### config.mk
export PLATFORM = asap7
export DESIGN_NAME = edge_cond_bank
export DESIGN_NICKNAME = d
export VERILOG_FILES = /design/src/rtl/edge_cond_pkg.sv /design/src/rtl/edge_cond_ch.sv /design/src/rtl/edge_cond_bank.sv
export SDC_FILE = /design/constraint.sdc
export NUM_CORES = 1
export LEC_CHECK = 0
export BUFFER_PORTS_ARGS = -buffer_cell BUFx3_ASAP7_75t_R
export CAP_MARGIN = 10
export CORE_UTILIZATION = 38
export CORNER = TC
export DETAILED_ROUTE_END_ITERATION = 7
export GPL_ROUTABILITY_DRIVEN = 0
export GPL_TIMING_DRIVEN = 0
export PLACE_DENSITY = 0.64
export SLEW_MARGIN = 10
export SYNTH_ARGS = -nofsm -noshare
export SYNTH_HDL_FRONTEND = slang
export SYNTH_SLANG_ARGS = --single-unit
### constraint.sdc
# times in ps, capacitances in fF
create_clock -name clk -period 480 [get_ports clk]
set_clock_uncertainty 15 [all_clocks]
set_input_delay 48 -clock clk [delete_from_list [all_inputs] [get_ports clk]]
set_output_delay 48 -clock clk [all_outputs]
set_load 5 [all_outputs]
### src/rtl/edge_cond_pkg.sv
// Shared types and helpers for the edge conditioner bank.
package edge_cond_pkg;

    typedef logic [1:0] mode_t;

    localparam mode_t MODE_NONE = 2'b00;
    localparam mode_t MODE_POS  = 2'b01;
    localparam mode_t MODE_NEG  = 2'b10;
    localparam mode_t MODE_BOTH = 2'b11;

    // Pick which debounced edges become an event for a given mode.
    function automatic logic edge_sel(input mode_t m, input logic pos, input logic neg);
        logic r;
        r = 1'b0;
        case (m)
            MODE_NONE: r = 1'b0;
            MODE_POS:  r = pos;
            MODE_NEG:  r = neg;
            MODE_BOTH: r = pos | neg;
            default:   r = 1'b0;
        endcase
        return r;
    endfunction

endpackage

### src/rtl/edge_cond_ch.sv
// One conditioner channel: synchroniser, debouncer, edge detector and,
// with EDGE_CNT_EN defined, a saturating event counter.
module edge_cond_ch
    import edge_cond_pkg::*;
#(
    parameter int unsigned SYNC_STAGES = 2,
    parameter int unsigned DEB_CYCLES  = 16,
    parameter bit          INIT_LEVEL  = 1'b0
`ifdef EDGE_CNT_EN
   ,parameter int unsigned CNT_W       = 8
`endif
) (
    input  logic             clk,
    input  logic             rst,
    input  logic             sig,
    input  mode_t            mode,
    output logic             level,
    output logic             pos_pulse,
    output logic             neg_pulse,
    output logic             evt
`ifdef EDGE_CNT_EN
   ,input  logic             cnt_clr,
    output logic [CNT_W-1:0] evt_cnt
`endif
);

    localparam int unsigned DEB_W = $clog2(DEB_CYCLES + 1);

    logic [SYNC_STAGES-1:0] sync_q;
    logic                   s;
    logic [DEB_W-1:0]       deb_cnt;
    logic                   prev;

    assign s = sync_q[SYNC_STAGES-1];

    // Synchroniser shift chain; oldest stage feeds the debouncer.
    always_ff @(posedge clk or posedge rst) begin
        if (rst) begin
            sync_q <= {SYNC_STAGES{INIT_LEVEL}};
        end else begin
            sync_q <= {sync_q[SYNC_STAGES-2:0], sig};
        end
    end

    // Debouncer: level follows s only after DEB_CYCLES unbroken mismatching cycles.
    always_ff @(posedge clk or posedge rst) begin
        if (rst) begin
            level   <= INIT_LEVEL;
            deb_cnt <= '0;
        end else if (s == level) begin
            deb_cnt <= '0;
        end else if (deb_cnt == DEB_W'(DEB_CYCLES - 1)) begin
            level   <= s;
            deb_cnt <= '0;
        end else begin
            deb_cnt <= deb_cnt + DEB_W'(1);
        end
    end

    // Edge history: one-cycle delayed copy of the debounced level.
    always_ff @(posedge clk or posedge rst) begin
        if (rst) begin
            prev <= INIT_LEVEL;
        end else begin
            prev <= level;
        end
    end

    assign pos_pulse = level & ~prev;
    assign neg_pulse = ~level & prev;
    assign evt       = edge_sel(mode, pos_pulse, neg_pulse);

`ifdef EDGE_CNT_EN
    // Saturating event counter; a clear in the same cycle as an event wins.
    always_ff @(posedge clk or posedge rst) begin
        if (rst) begin
            evt_cnt <= '0;
        end else if (cnt_clr) begin
            evt_cnt <= '0;
        end else if (evt && (evt_cnt != '1)) begin
            evt_cnt <= evt_cnt + CNT_W'(1);
        end
    end
`endif

endmodule

### src/rtl/edge_cond_bank.sv
// Multi-channel input conditioner: N_CH independent sync/debounce/edge channels.
// Optional feature macro EDGE_CNT_EN adds cnt_clr and per-channel evt_cnt.
module edge_cond_bank
    import edge_cond_pkg::*;
#(
    parameter int unsigned N_CH        = 4,
    parameter int unsigned SYNC_STAGES = 2,
    parameter int unsigned DEB_CYCLES  = 16,
    parameter bit          INIT_LEVEL  = 1'b0
`ifdef EDGE_CNT_EN
   ,parameter int unsigned CNT_W       = 8
`endif
) (
    input  logic                  clk,
    input  logic                  rst,
    input  logic [N_CH-1:0]       sig,
    input  logic [2*N_CH-1:0]     mode,
    output logic [N_CH-1:0]       level,
    output logic [N_CH-1:0]       pos_pulse,
    output logic [N_CH-1:0]       neg_pulse,
    output logic [N_CH-1:0]       evt,
    output logic                  evt_any
`ifdef EDGE_CNT_EN
   ,input  logic                  cnt_clr,
    output logic [CNT_W*N_CH-1:0] evt_cnt
`endif
);

    // One conditioner per channel, each with its own two-bit mode slice.
    for (genvar c = 0; c < N_CH; c++) begin : g_ch
        edge_cond_ch #(
            .SYNC_STAGES (SYNC_STAGES),
            .DEB_CYCLES  (DEB_CYCLES),
            .INIT_LEVEL  (INIT_LEVEL)
`ifdef EDGE_CNT_EN
           ,.CNT_W       (CNT_W)
`endif
        ) u_ch (
            .clk       (clk),
            .rst       (rst),
            .sig       (sig[c]),
            .mode      (mode_t'(mode[2*c +: 2])),
            .level     (level[c]),
            .pos_pulse (pos_pulse[c]),
            .neg_pulse (neg_pulse[c]),
            .evt       (evt[c])
`ifdef EDGE_CNT_EN
           ,.cnt_clr   (cnt_clr),
            .evt_cnt   (evt_cnt[c*CNT_W +: CNT_W])
`endif
        );
    end

    assign evt_any = |evt;

endmodule

==> Yosys cells after proc, flatten, opt, wreduce, memory -nomap -nowiden <==
Cells that the tools add are included.
{ "word_totals": {"inputBits": 14, "register_bits": 36, "word_cells": 85} }
{ "op_classes": {"reduce_logical": 9, "bitwise_logic": 24, "n_addsub": 4, "n_eq_ne": 20, "mux": 12} }
{ "op_table": {"columns": ["op", "n"], "rows": [
  ["two-way mux 5 bit", 8],
  ["adder 5 x 1 -> 5 bit, second input constant", 4],
  ["== test 5 x 4 -> 1 bit, second input constant", 4],
  ["== test 2 bit, second input constant", 8],
  ["case mux 1 bit (4 select lines)", 4],
  ["inverter 1 bit", 12],
  ["bitwise AND 1 bit", 8],
  ["== test 2 x 1 -> 1 bit, second input constant", 4],
  ["logical NOT 2 bit", 4],
  ["AND reduction 2 bit", 4],
  ["== test 1 bit", 4],
  ["bitwise OR 1 bit", 4],
  ["OR reduction 4 bit", 1]
]} }

==> Longest topological paths before layout <==
Gate-level depths: netlist (run 1).
{ "depth": {"word_depth": 5, "ltp_mapped": 4, "mapped_depth_nobuf": 4} }

==> By module <==
A second synthesis (run 1) with hierarchy kept.
{ "hier_totals": {"cells_unflattened": 125, "area_unflattened_um2": 21.972} }
{ "modules_own_cells": {"columns": ["module", "cells_each", "area_per_inst_um2", "instances"], "rows": [
  ["edge_cond_ch", 31, 5.468, 4],
  ["edge_cond_bank", 1, 0.102, 1]
]} }

==> Worst setup path after synthesis (run 1) <==
No wires, ideal clock.
{ "synth_timing": {"path_type": "register to output", "start": "register g_ch[1].u_ch.level", "end": "output evt_any", "stages_incl_launch_ff": 5, "n_path_buf": 0, "path_slack_ps": 232.0, "t_required_ps": 417.0, "t_arrival_ps": 185.0, "cell_sequence": "DFFASRHQNx1 > INVx3 > AND2x4 > AO22x2 > OR4x1"} }
{ "synth_between": {"elab_cells_between_ends": 6, "cone_classes": "mux: 1; bitwise: 4; reduce/logical: 1"} }
{ "synth_rtl": {"columns": ["element", "line_no", "text"], "rows": [
  ["start: declaration", "edge_cond_ch.sv:17", "output logic level,"],
  ["start signal: assignment", "edge_cond_ch.sv:53", "level <= s;"],
  ["bitwise AND 1 bit *", "edge_cond_ch.sv:69", "assign pos_pulse = level & ~prev;"],
  ["named net g_ch[1].u_ch.pos_pulse", "edge_cond_ch.sv:18", "output logic pos_pulse,"],
  ["bitwise OR 1 bit", "edge_cond_pkg.sv:19", "MODE_BOTH: r = pos | neg;"],
  ["case mux 1 bit (4 select lines) *", "edge_cond_pkg.sv:15", "case (m)"],
  ["named net g_ch[1].u_ch.evt", "edge_cond_ch.sv:20", "output logic evt"],
  ["OR reduction 4 bit *", "edge_cond_bank.sv:54", "assign evt_any = |evt;"],
  ["end: declaration", "edge_cond_bank.sv:22", "output logic evt_any"]
]} }
The timed path passes the listed nets; every way through them passes the cells marked *.

==> Worst setup path in the final report (run 1) <==
Same ends and word-level chain as after synthesis.

==> results of run 1 <==
[what timing repair did]
item,4_1_cts,5_1_grt
hold buffers,9,0
endpoints found under the hold margin,12,0
resized for setup,0,0
[how the worst min path moves through the flow]
| stage | slack (ps) | endpoint | cells after the start | from |
|---|---|---|---|---|
| 4_1_cts | 8 | g_ch[3].u_ch.sync_q[0] | 3 | rst |
| 6_report | 9 | g_ch[3].u_ch.sync_q[0] | 3 | rst |
| 3_5_place_dp | 32 | g_ch[1].u_ch.sync_q[1] | 1 | g_ch[1].u_ch.sync_q[0] |
| 3_3_place_gp | 32 | g_ch[3].u_ch.sync_q[1] | 1 | g_ch[3].u_ch.sync_q[0] |
| 2_1_floorplan | 23 | g_ch[0].u_ch.sync_q[0] | 0 | sig[0] |
| 5_1_grt | 7 | g_ch[3].u_ch.sync_q[0] | 3 | rst |
[flip-flops by register name (all words and copies together), names as in the netlist]
name	count
g_ch.u_ch.deb_cnt	20
g_ch.u_ch.level	4
g_ch.u_ch.prev	4
g_ch.u_ch.sync_q	8
[routing by layer]
| layer | global-route usage (%) | up-vias | wire length [um] |
|---|---|---|---|
| M6 | 0 | 0 | 0 |
| M7 | 0 | - | 0 |
| M3 | 8.44 | 53 | 149 |
| M2 | 9.68 | 724 | 132 |
| M1 | - | 543 | - |
| M5 | 1.62 | 0 | 12 |
| M4 | 2.93 | 17 | 30 |
[critical path, stage by stage, from the launching register on]
cell and delay (ps):
DFFASRHQNx1_ASAP7_75t_R 73, INVx3_ASAP7_75t_R 20, AND2x4_ASAP7_75t_R 23, AO22x2_ASAP7_75t_R 26
OR4x1_ASAP7_75t_R 38, BUFx3_ASAP7_75t_R 25
[metrics by stage]
| step | power [W] | worst slack, ps | hold WS, ps | instances | area (um^2) |
|---|---|---|---|---|---|
| after floorplan | 0.0000768 | 232 | 22.6 | 170 | 24.7 |
| after global placement | 0.0000805 | 221 | 31.8 | 256 | 29.0 |
| after detailed placement | 0.0000815 | 220 | 31.9 | 258 | 29.3 |
| after CTS | 0.000118 | 159 | 8.10 | 272 | 30.3 |
| after global routing | 0.000121 | 149 | 7.10 | 272 | 30.3 |
| final | 0.000116 | 162 | 8.94 | 272 | 30.3 |
[area by class of cell]
class                      count  area, um^2  share of cell area [%]
tap                           56        1.63                    5.38
multi-input combinational     69        7.63                    25.1
buffer                        16        1.17                    3.85
inverter                      13       0.685                    2.26
sequential                    36        13.6                    45.0
tie                           36        1.57                    5.19
clock buffer                   5       0.365                    1.20
timing repair buffer          41        3.63                    12.0
[cells in the final DEF (no fill, tap or decap), types with 5 or more instances in the layout]
master                    n
DFFASRHQNx1_ASAP7_75t_R  36
TIEHIx1_ASAP7_75t_R      36
BUFx2_ASAP7_75t_R        30
BUFx3_ASAP7_75t_R        30
AND3x1_ASAP7_75t_R       12
INVx1_ASAP7_75t_R         9
NOR2x1_ASAP7_75t_R        8
XOR2x2_ASAP7_75t_R        8
AND2x2_ASAP7_75t_R        8
OR4x1_ASAP7_75t_R         5
[kinds of logic after synthesis]
| group | share of synthesized area, % |
|---|---|
| compound gates | 6.54 |
| simple gates | 20.8 |
| buf+inv | 7.99 |
| xor+xnor | 5.54 |
| other cells | 0.189 |
| flops | 58.9 |
[power breakdown]
part,switching [W],internal (W)
Clock,0.0000246,0.0000108
Combinational,0.00000715,0.00000917
Sequential,0.00000388,0.0000605
==> results.toml, run 1 <==
[grt]
number_of_global_route_vias_before_repair = 1273
first_pass_grt_wire_length_um = 564
pin_count_of_the_biggest_net_entering_global_routing = 16
grt_util_all_layers_pct = 4.59
globalRouteOverflowTotal = 0

[timing]
final-hold-violation-count = 0
worstMarginPinSlew_ps = 77.5
grt_setup_unrepaired = "no"
final.setup.tns_ps = 0
report.final.setup_viol = 0
timing.slew.headroom_pct = 75.8
fin_crit_ps = 318
finalCritPeriodShare_pct = 66.2
fmax_mhz = 3150
maxSlewViolCount = 0

[clock_tree]
htree_num_levels = 2
clk_root_buffer_cell = "BUFx2_ASAP7_75t_R"
cts_setup_buffers = 0
cts_inserted_buffers = 5
cts_tree = "done"
clock_sinks = 36
insertion_delay_ps = 49
clkTransAtPathRegs_ps = 28
clk_path_buf_depth = 2

[worst_setup_path]
r2r.worst_path.cells = 4
worst_setup_path_endpoint = "evt_any"
worstPathArrival_ps = 255
regToRegStartpoint = "g_ch[3].u_ch.deb_cnt[0]"
timing_worst_setup_path_type = "reg -> out"
rr_endpoint = "g_ch[3].u_ch.level"
critical_path.startpoint_type = "flip-flop"
critical_path_required_ps = 417
setup.worst_path.end_class = "output pin"
worstPathMaxFanout = 5
critical_path.startpoint = "g_ch[1].u_ch.level"
reg2reg_slack_ps = 264

[synthesis]
synth_area_per_cell_um2 = 0.172
synthMostInstantiatedCell = "DFFASRHQNx1_ASAP7_75t_R"
largest_area_contributor_in_the_netlist = "DFFASRHQNx1_ASAP7_75t_R"
synthCells = 135
yosys_warnings = 1
ys_top_cells_by_count = "DFFASRHQNx1_ASAP7_75t_R, BUFx2_ASAP7_75t_R, AND3x1_ASAP7_75t_R, INVx1_ASAP7_75t_R"
syn-cell-area_um2 = 23.2
post-synth-top-area-fraction_pct = 58.9
synth-seq-area-share_pct = 58.9
post_synth_num_cell_types = 17
synth_top_cells_by_area = "DFFASRHQNx1_ASAP7_75t_R, XOR2x2_ASAP7_75t_R, BUFx2_ASAP7_75t_R, AND3x1_ASAP7_75t_R, AND2x2_ASAP7_75t_R"
top_reg_cell_synth = "DFFASRHQNx1_ASAP7_75t_R"
ys_ff_latch = 36
synthArstFlopShare_pct = 100

[final_layout]
n_fill_cell = 302
layout.core_utilization_pct = 51.6
finalNetCount = 232
drive_gt1_share_pct = 43.5
diodes_inserted = 0
syn2layout_area_growth_pct = 30.9

[status]
outcome = "completed"

[detailed_routing]
detailedRoute.firstIterationViolations = 20
drt_first_pass_iters = 3
viasPerCell = 4.92
drc_errors = 0
drt_total_wl_um = 324
wl_per_cell_um = 1.19
dr_total_vias = 1337
postRouteAntennaNets = 0

[floorplan]
initial_utilization_pct = 39.4
die_width_um = 9.81
core_um2 = 58.8
floorplan.rows = 28
ios = 31
floorplan.die_area_um2 = 96.2
chipHeight_um = 9.81

[flow_run]
max-cap-violations = 0

[place]
post-dp-hpwl_um = 258
io_buffer_count = 30

[pwr]
p_leak_nw = 23.1
vdd_ir_drop_max_mv = 1.13
power_density_nw_per_um2 = 3830

[hold_path]
kind_of_path_behind_the_tightest_hold_check = "in -> async"
(Power assumes the default switching activity.)
==> run 2: changes to the inputs <==
Clock period 480 ps to 330 ps, I/O delays scaled along.
==> run 2 against run 1 <==
Clock power grew 46%; die area stayed put; first-iteration DRC count is 15% lower; final cell count up 1.8%; setup slack lost 140 ps; clock-buffer cell count unchanged; non-clock buffer count rose by 5; via count rose by 1.8%; register-to-register slack got worse by 150 ps; routed wire length increased by 2.5%; sequential share of layout area shrank 0.53 points; final area increased by 1.2%; largest power group unchanged; highest routed layer unchanged.
==> results.toml, run 2 (synthesis results as in run 1) <==
[detailed_routing]
viasPerCell = 4.91
drt_total_wl_um = 332
wl_per_cell_um = 1.20
drt_first_pass_iters = 3
drc_errors = 0
detailedRoute.firstIterationViolations = 17
dr_total_vias = 1361
postRouteAntennaNets = 0

[hold_path]
kind_of_path_behind_the_tightest_hold_check = "in -> async"

[pwr]
vdd_ir_drop_max_mv = 1.64
p_seq_share_pct = 55.1
p_int_w = 0.000118
p_leak_nw = 23.5
power_density_nw_per_um2 = 5540
fraction_of_power_consumed_by_the_clock_network_pct = 30.3
p_comb_share_pct = 14.6
switch_share_pct = 30.7
power.total_w = 0.000170
switching_power_w = 0.0000522

[grt]
grt_use_m2_pct = 9.95
globalRouteOverflowTotal = 0
grt_use_m3_pct = 8.66
top_usage_layer = "M2"
grt_util_all_layers_pct = 4.68
first_pass_grt_wire_length_um = 577
pin_count_of_the_biggest_net_entering_global_routing = 16
number_of_global_route_vias_before_repair = 1328
grtUsagem4_pct = 2.81

[timing]
grt_setup_unrepaired = "no"
finalCritPeriodShare_pct = 91.8
fmax_mhz = 3300
worstMarginPinSlew_ps = 77.5
final.setup.worst_slack_ps = 26.9
final-hold-violation-count = 0
final.setup.tns_ps = 0
timing.slew.headroom_pct = 75.8
fin_crit_ps = 303
maxSlewViolCount = 0
report.final.setup_viol = 0

[clock_tree]
clk_root_buffer_cell = "BUFx2_ASAP7_75t_R"
clkTransAtPathRegs_ps = 29
htree_num_levels = 2
cts_inserted_buffers = 5
insertion_delay_ps = 50
clk_path_buf_depth = 2
cts_setup_buffers = 0
cts_tree = "done"
clock_sinks = 36

[final_layout]
regMostFlops = "g_ch.u_ch.deb_cnt"
n_fill_cell = 301
fin_cells = 277
syn2layout_area_growth_pct = 32.5
max_reg_flops = 20
diodes_inserted = 0
largest_registers = "g_ch.u_ch.deb_cnt (20), g_ch.u_ch.sync_q (8)"
final_cell_mix = "DFFASRHQNx1_ASAP7_75t_R, TIEHIx1_ASAP7_75t_R, BUFx2_ASAP7_75t_R, BUFx3_ASAP7_75t_R, AND3x1_ASAP7_75t_R"
finalNetCount = 237
drive_gt1_share_pct = 44.8

[worst_setup_path]
setup.worst_path.end_class = "output pin"
timing_worst_setup_path_type = "reg -> out"
worstPathArrival_ps = 255
worstPathMaxFanout = 5
critical_path_required_ps = 282
critical_path.startpoint_type = "flip-flop"

[floorplan]
chipHeight_um = 9.81
floorplan.die_area_um2 = 96.2
initial_utilization_pct = 39.4
die_width_um = 9.81
ios = 31
core_um2 = 58.8
floorplan.rows = 28

[place]
post-dp-hpwl_um = 258
dp_worst_setup_slack_ps = 85.0
place.detailed.instances = 258
io_buffer_count = 30

[status]
outcome = "completed"

[flow_run]
max-cap-violations = 0
## run 2: changes by cell type in the layout (fill, tap and decap cells not counted), sizes merged
| cell | before | now |
|---|---|---|
| BUF | 62 | 67 |
## run 2: power groups by stage
stage | clock network [W] | registers (W) | logic, W
CTS | 0.0000535 | 0.0000937 | 0.0000248
detailed placement | 0 | 0.0000964 | 0.0000220
global placement | 0 | 0.0000965 | 0.0000206
floorplan | 0 | 0.0000958 | 0.0000159
global route | 0.0000573 | 0.0000940 | 0.0000263
finish | 0.0000515 | 0.0000936 | 0.0000248
## run 2: worst paths after layout
kind,startpoint,to,slack (ps),depth (start not counted)
worst max-delay path,g_ch[1].u_ch.level,evt_any,27,5
worst min-delay path,rst,g_ch[3].u_ch.sync_q[0],11,4
worst max register to register,g_ch[3].u_ch.deb_cnt[0],g_ch[3].u_ch.level,114,4
worst min register to register,g_ch[1].u_ch.sync_q[0],g_ch[1].u_ch.sync_q[1],31,1
max in group asynchronous,rst,g_ch[0].u_ch.prev,193,6
min in group clk,sig[3],g_ch[3].u_ch.sync_q[0],14,4
## run 2: worst max-delay path: stages, from the launching register on
cell and delay, ps:
DFFASRHQNx1_ASAP7_75t_R 73, INVx3_ASAP7_75t_R 20, AND2x4_ASAP7_75t_R 23, AO22x2_ASAP7_75t_R 26
OR4x1_ASAP7_75t_R 38, BUFx3_ASAP7_75t_R 25
## run 2: cell type report
type	count	area [um^2]	area share [%]
tie	36	1.57	5.13
multi-input combinational	69	7.63	24.8
clock buffer	5	0.365	1.19
sequential	36	13.6	44.5
inverter	13	0.685	2.23
timing repair buffer	46	3.99	13.0
buffer	16	1.17	3.80
tap	56	1.63	5.32
## run 2: what timing repair did
action | 4_1_cts | 5_1_grt
hold buffers | 14 | 0
gates resized for setup | 0 | 0
hold endpoints to repair | 12 | 0
## run 2: layer usage
layer	wire length [um]	vias up
M4	27	17
M7	0	-
M3	155	48
M2	136	743
M6	0	0
M5	13	0
M1	-	553
## run 2: metrics by stage
stage	cell area [um^2]	utilization (%)	hold slack [ps]
2_1_floorplan	24.7	-	7.62
3_3_place_gp	29.0	49.3	22.0
3_5_place_dp	29.3	49.9	22.1
4_1_cts	30.7	52.2	9.96
5_1_grt	30.7	52.2	9.15
6_report	30.7	52.2	10.8
==> run 3: changes to the inputs <==
Settings changed: CAP_MARGIN 10 to 20, CORE_UTILIZATION 38 to 55, PLACE_DENSITY 0.64 to 0.85.
==> run 3 against run 2 <==
Maximum frequency down 0.78%; combinational power about the same; register-to-register slack about the same; clock power up 36%; non-clock buffer count unchanged; first-iteration DRC count up 18%; setup slack worse by 2.4 ps; critical path depth unchanged; sequential share of layout area about the same; sequential power about the same; clock-buffer cell count up 3; final cell count down 2.5%; largest cell class unchanged; largest power group unchanged.
==> results.toml, run 3 (synthesis results as in run 1) <==
[clock_tree]
post_cts_resize_count = 0
clk_path_buf_depth = 2
insertion_delay_ps = 51
cts_tree = "done"
clkTransAtPathRegs_ps = 30
clock_sinks = 36
clk_root_buffer_cell = "BUFx2_ASAP7_75t_R"
htree_num_levels = 2
cts_inserted_buffers = 5

[worst_setup_path]
worstPathArrival_ps = 257
timing_worst_setup_path_type = "reg -> out"
critical_path_required_ps = 282
setup.worst_path.end_class = "output pin"
critical_path.startpoint = "g_ch[1].u_ch.level"
rr_endpoint = "g_ch[3].u_ch.level"
reg2reg_slack_ps = 113
critical_path.startpoint_type = "flip-flop"
regToRegStartpoint = "g_ch[3].u_ch.deb_cnt[0]"
worstPathMaxFanout = 5
r2r.worst_path.cells = 4

[timing]
timing.slew.headroom_pct = 76.0
grt_setup_unrepaired = "no"
report.final.setup_viol = 0
maxSlewViolCount = 0
final-hold-violation-count = 0
fin_crit_ps = 305
finalCritPeriodShare_pct = 92.6
worstMarginPinSlew_ps = 76.8
fmax_mhz = 3270
final.setup.tns_ps = 0

[detailed_routing]
drt_total_wl_um = 348
viasPerCell = 5.19
dr_total_vias = 1401
wl_per_cell_um = 1.29
postRouteAntennaNets = 0
detailedRoute.firstIterationViolations = 20
drt_first_pass_iters = 4
drc_errors = 0

[grt]
top_usage_layer = "M3"
globalRouteOverflowTotal = 0
number_of_global_route_vias_before_repair = 1410
grt_util_all_layers_pct = 6.74
pin_count_of_the_biggest_net_entering_global_routing = 16
grt_use_m2_pct = 12.0
grtUsagem4_pct = 2.80
grt_use_m3_pct = 14.7
first_pass_grt_wire_length_um = 593

[final_layout]
final_cell_mix = "BUFx2_ASAP7_75t_R, DFFASRHQNx1_ASAP7_75t_R, TIEHIx1_ASAP7_75t_R, BUFx3_ASAP7_75t_R, AND3x1_ASAP7_75t_R"
max_reg_flops = 20
diodes_inserted = 0
regMostFlops = "g_ch.u_ch.deb_cnt"
drive_gt1_share_pct = 45.5
syn2layout_area_growth_pct = 32.6
most_frequent_standard_cell_in_the_layout_excluding_fill_and_tap_cells = "BUFx2_ASAP7_75t_R"
finalNetCount = 237
largest_registers = "g_ch.u_ch.deb_cnt (20), g_ch.u_ch.sync_q (8)"

[floorplan]
floorplan.rows = 23
ios = 31
die_width_um = 8.49
floorplan.die_area_um2 = 72.1
initial_utilization_pct = 58.1
core_um2 = 39.9
chipHeight_um = 8.49

[hold_path]
kind_of_path_behind_the_tightest_hold_check = "in -> async"

[place]
io_buffer_count = 30
post-dp-hpwl_um = 277

[pwr]
vdd_ir_drop_max_mv = 2.71
power.total_w = 0.000189
power_density_nw_per_um2 = 6150
p_leak_nw = 23.8

[flow_run]
max-cap-violations = 0

[status]
outcome = "completed"
[run 3: what timing repair did]
action                     4_1_cts  5_1_grt
setup endpoints to repair        0        0
setup buffers                    0        0
hold endpoints to repair        12        0
hold buffers                    14        0
[run 3: layout make-up]
cell class	instances	area, um^2
Clock buffer	8	0.685
Fill cell	176	9.19
Tap cell	46	1.34
Tie cell	36	1.57
Timing Repair Buffer	46	3.99
Buffer	16	1.17
Sequential cell	36	13.6
Inverter	13	0.685
Multi-Input combinational cell	69	7.63
[run 3: power breakdown]
group / internal [W] / leakage [nW] / switching, W / total (W)
sequential: 0.0000879 / 5.57 / 0.00000583 / 0.0000938
clock: 0.0000314 / 0.716 / 0.0000387 / 0.0000701
combinational: 0.0000141 / 17.6 / 0.0000109 / 0.0000250
[run 3: metal layers]
layer	routed length [um]	vias up
M1	-	556
M2	111	761
M3	189	62
M4	28	22
M5	18	0
M6	0	0
M7	0	-
[run 3: worst max-delay path: stages (launching register included)]
cell and delay [ps]:
DFFASRHQNx1_ASAP7_75t_R 73, INVx3_ASAP7_75t_R 20, AND2x4_ASAP7_75t_R 23, AO22x2_ASAP7_75t_R 27, OR4x1_ASAP7_75t_R 38, BUFx3_ASAP7_75t_R 25
[run 3: through the flow]
stage	hold WS, ps	setup slack (ps)	cells	utilization, %	cell area, um^2
2_1_floorplan	7.62	97.0	170	-	24.7
3_3_place_gp	22.0	86.1	246	71.8	28.7
3_5_place_dp	22.1	84.8	248	72.7	29.0
4_1_cts	9.55	23.0	270	77.0	30.7
5_1_grt	9.05	15.7	270	77.0	30.7
6_report	10.7	24.5	270	77.0	30.7
[run 3: worst max path at each step]
stage,endpoint,slack [ps],cells after the start
after global placement,evt_any,86,5
after detailed placement,evt_any,85,5
after global routing,evt_any,16,5
after floorplan,evt_any,97,4
final,evt_any,25,5
after CTS,evt_any,23,5
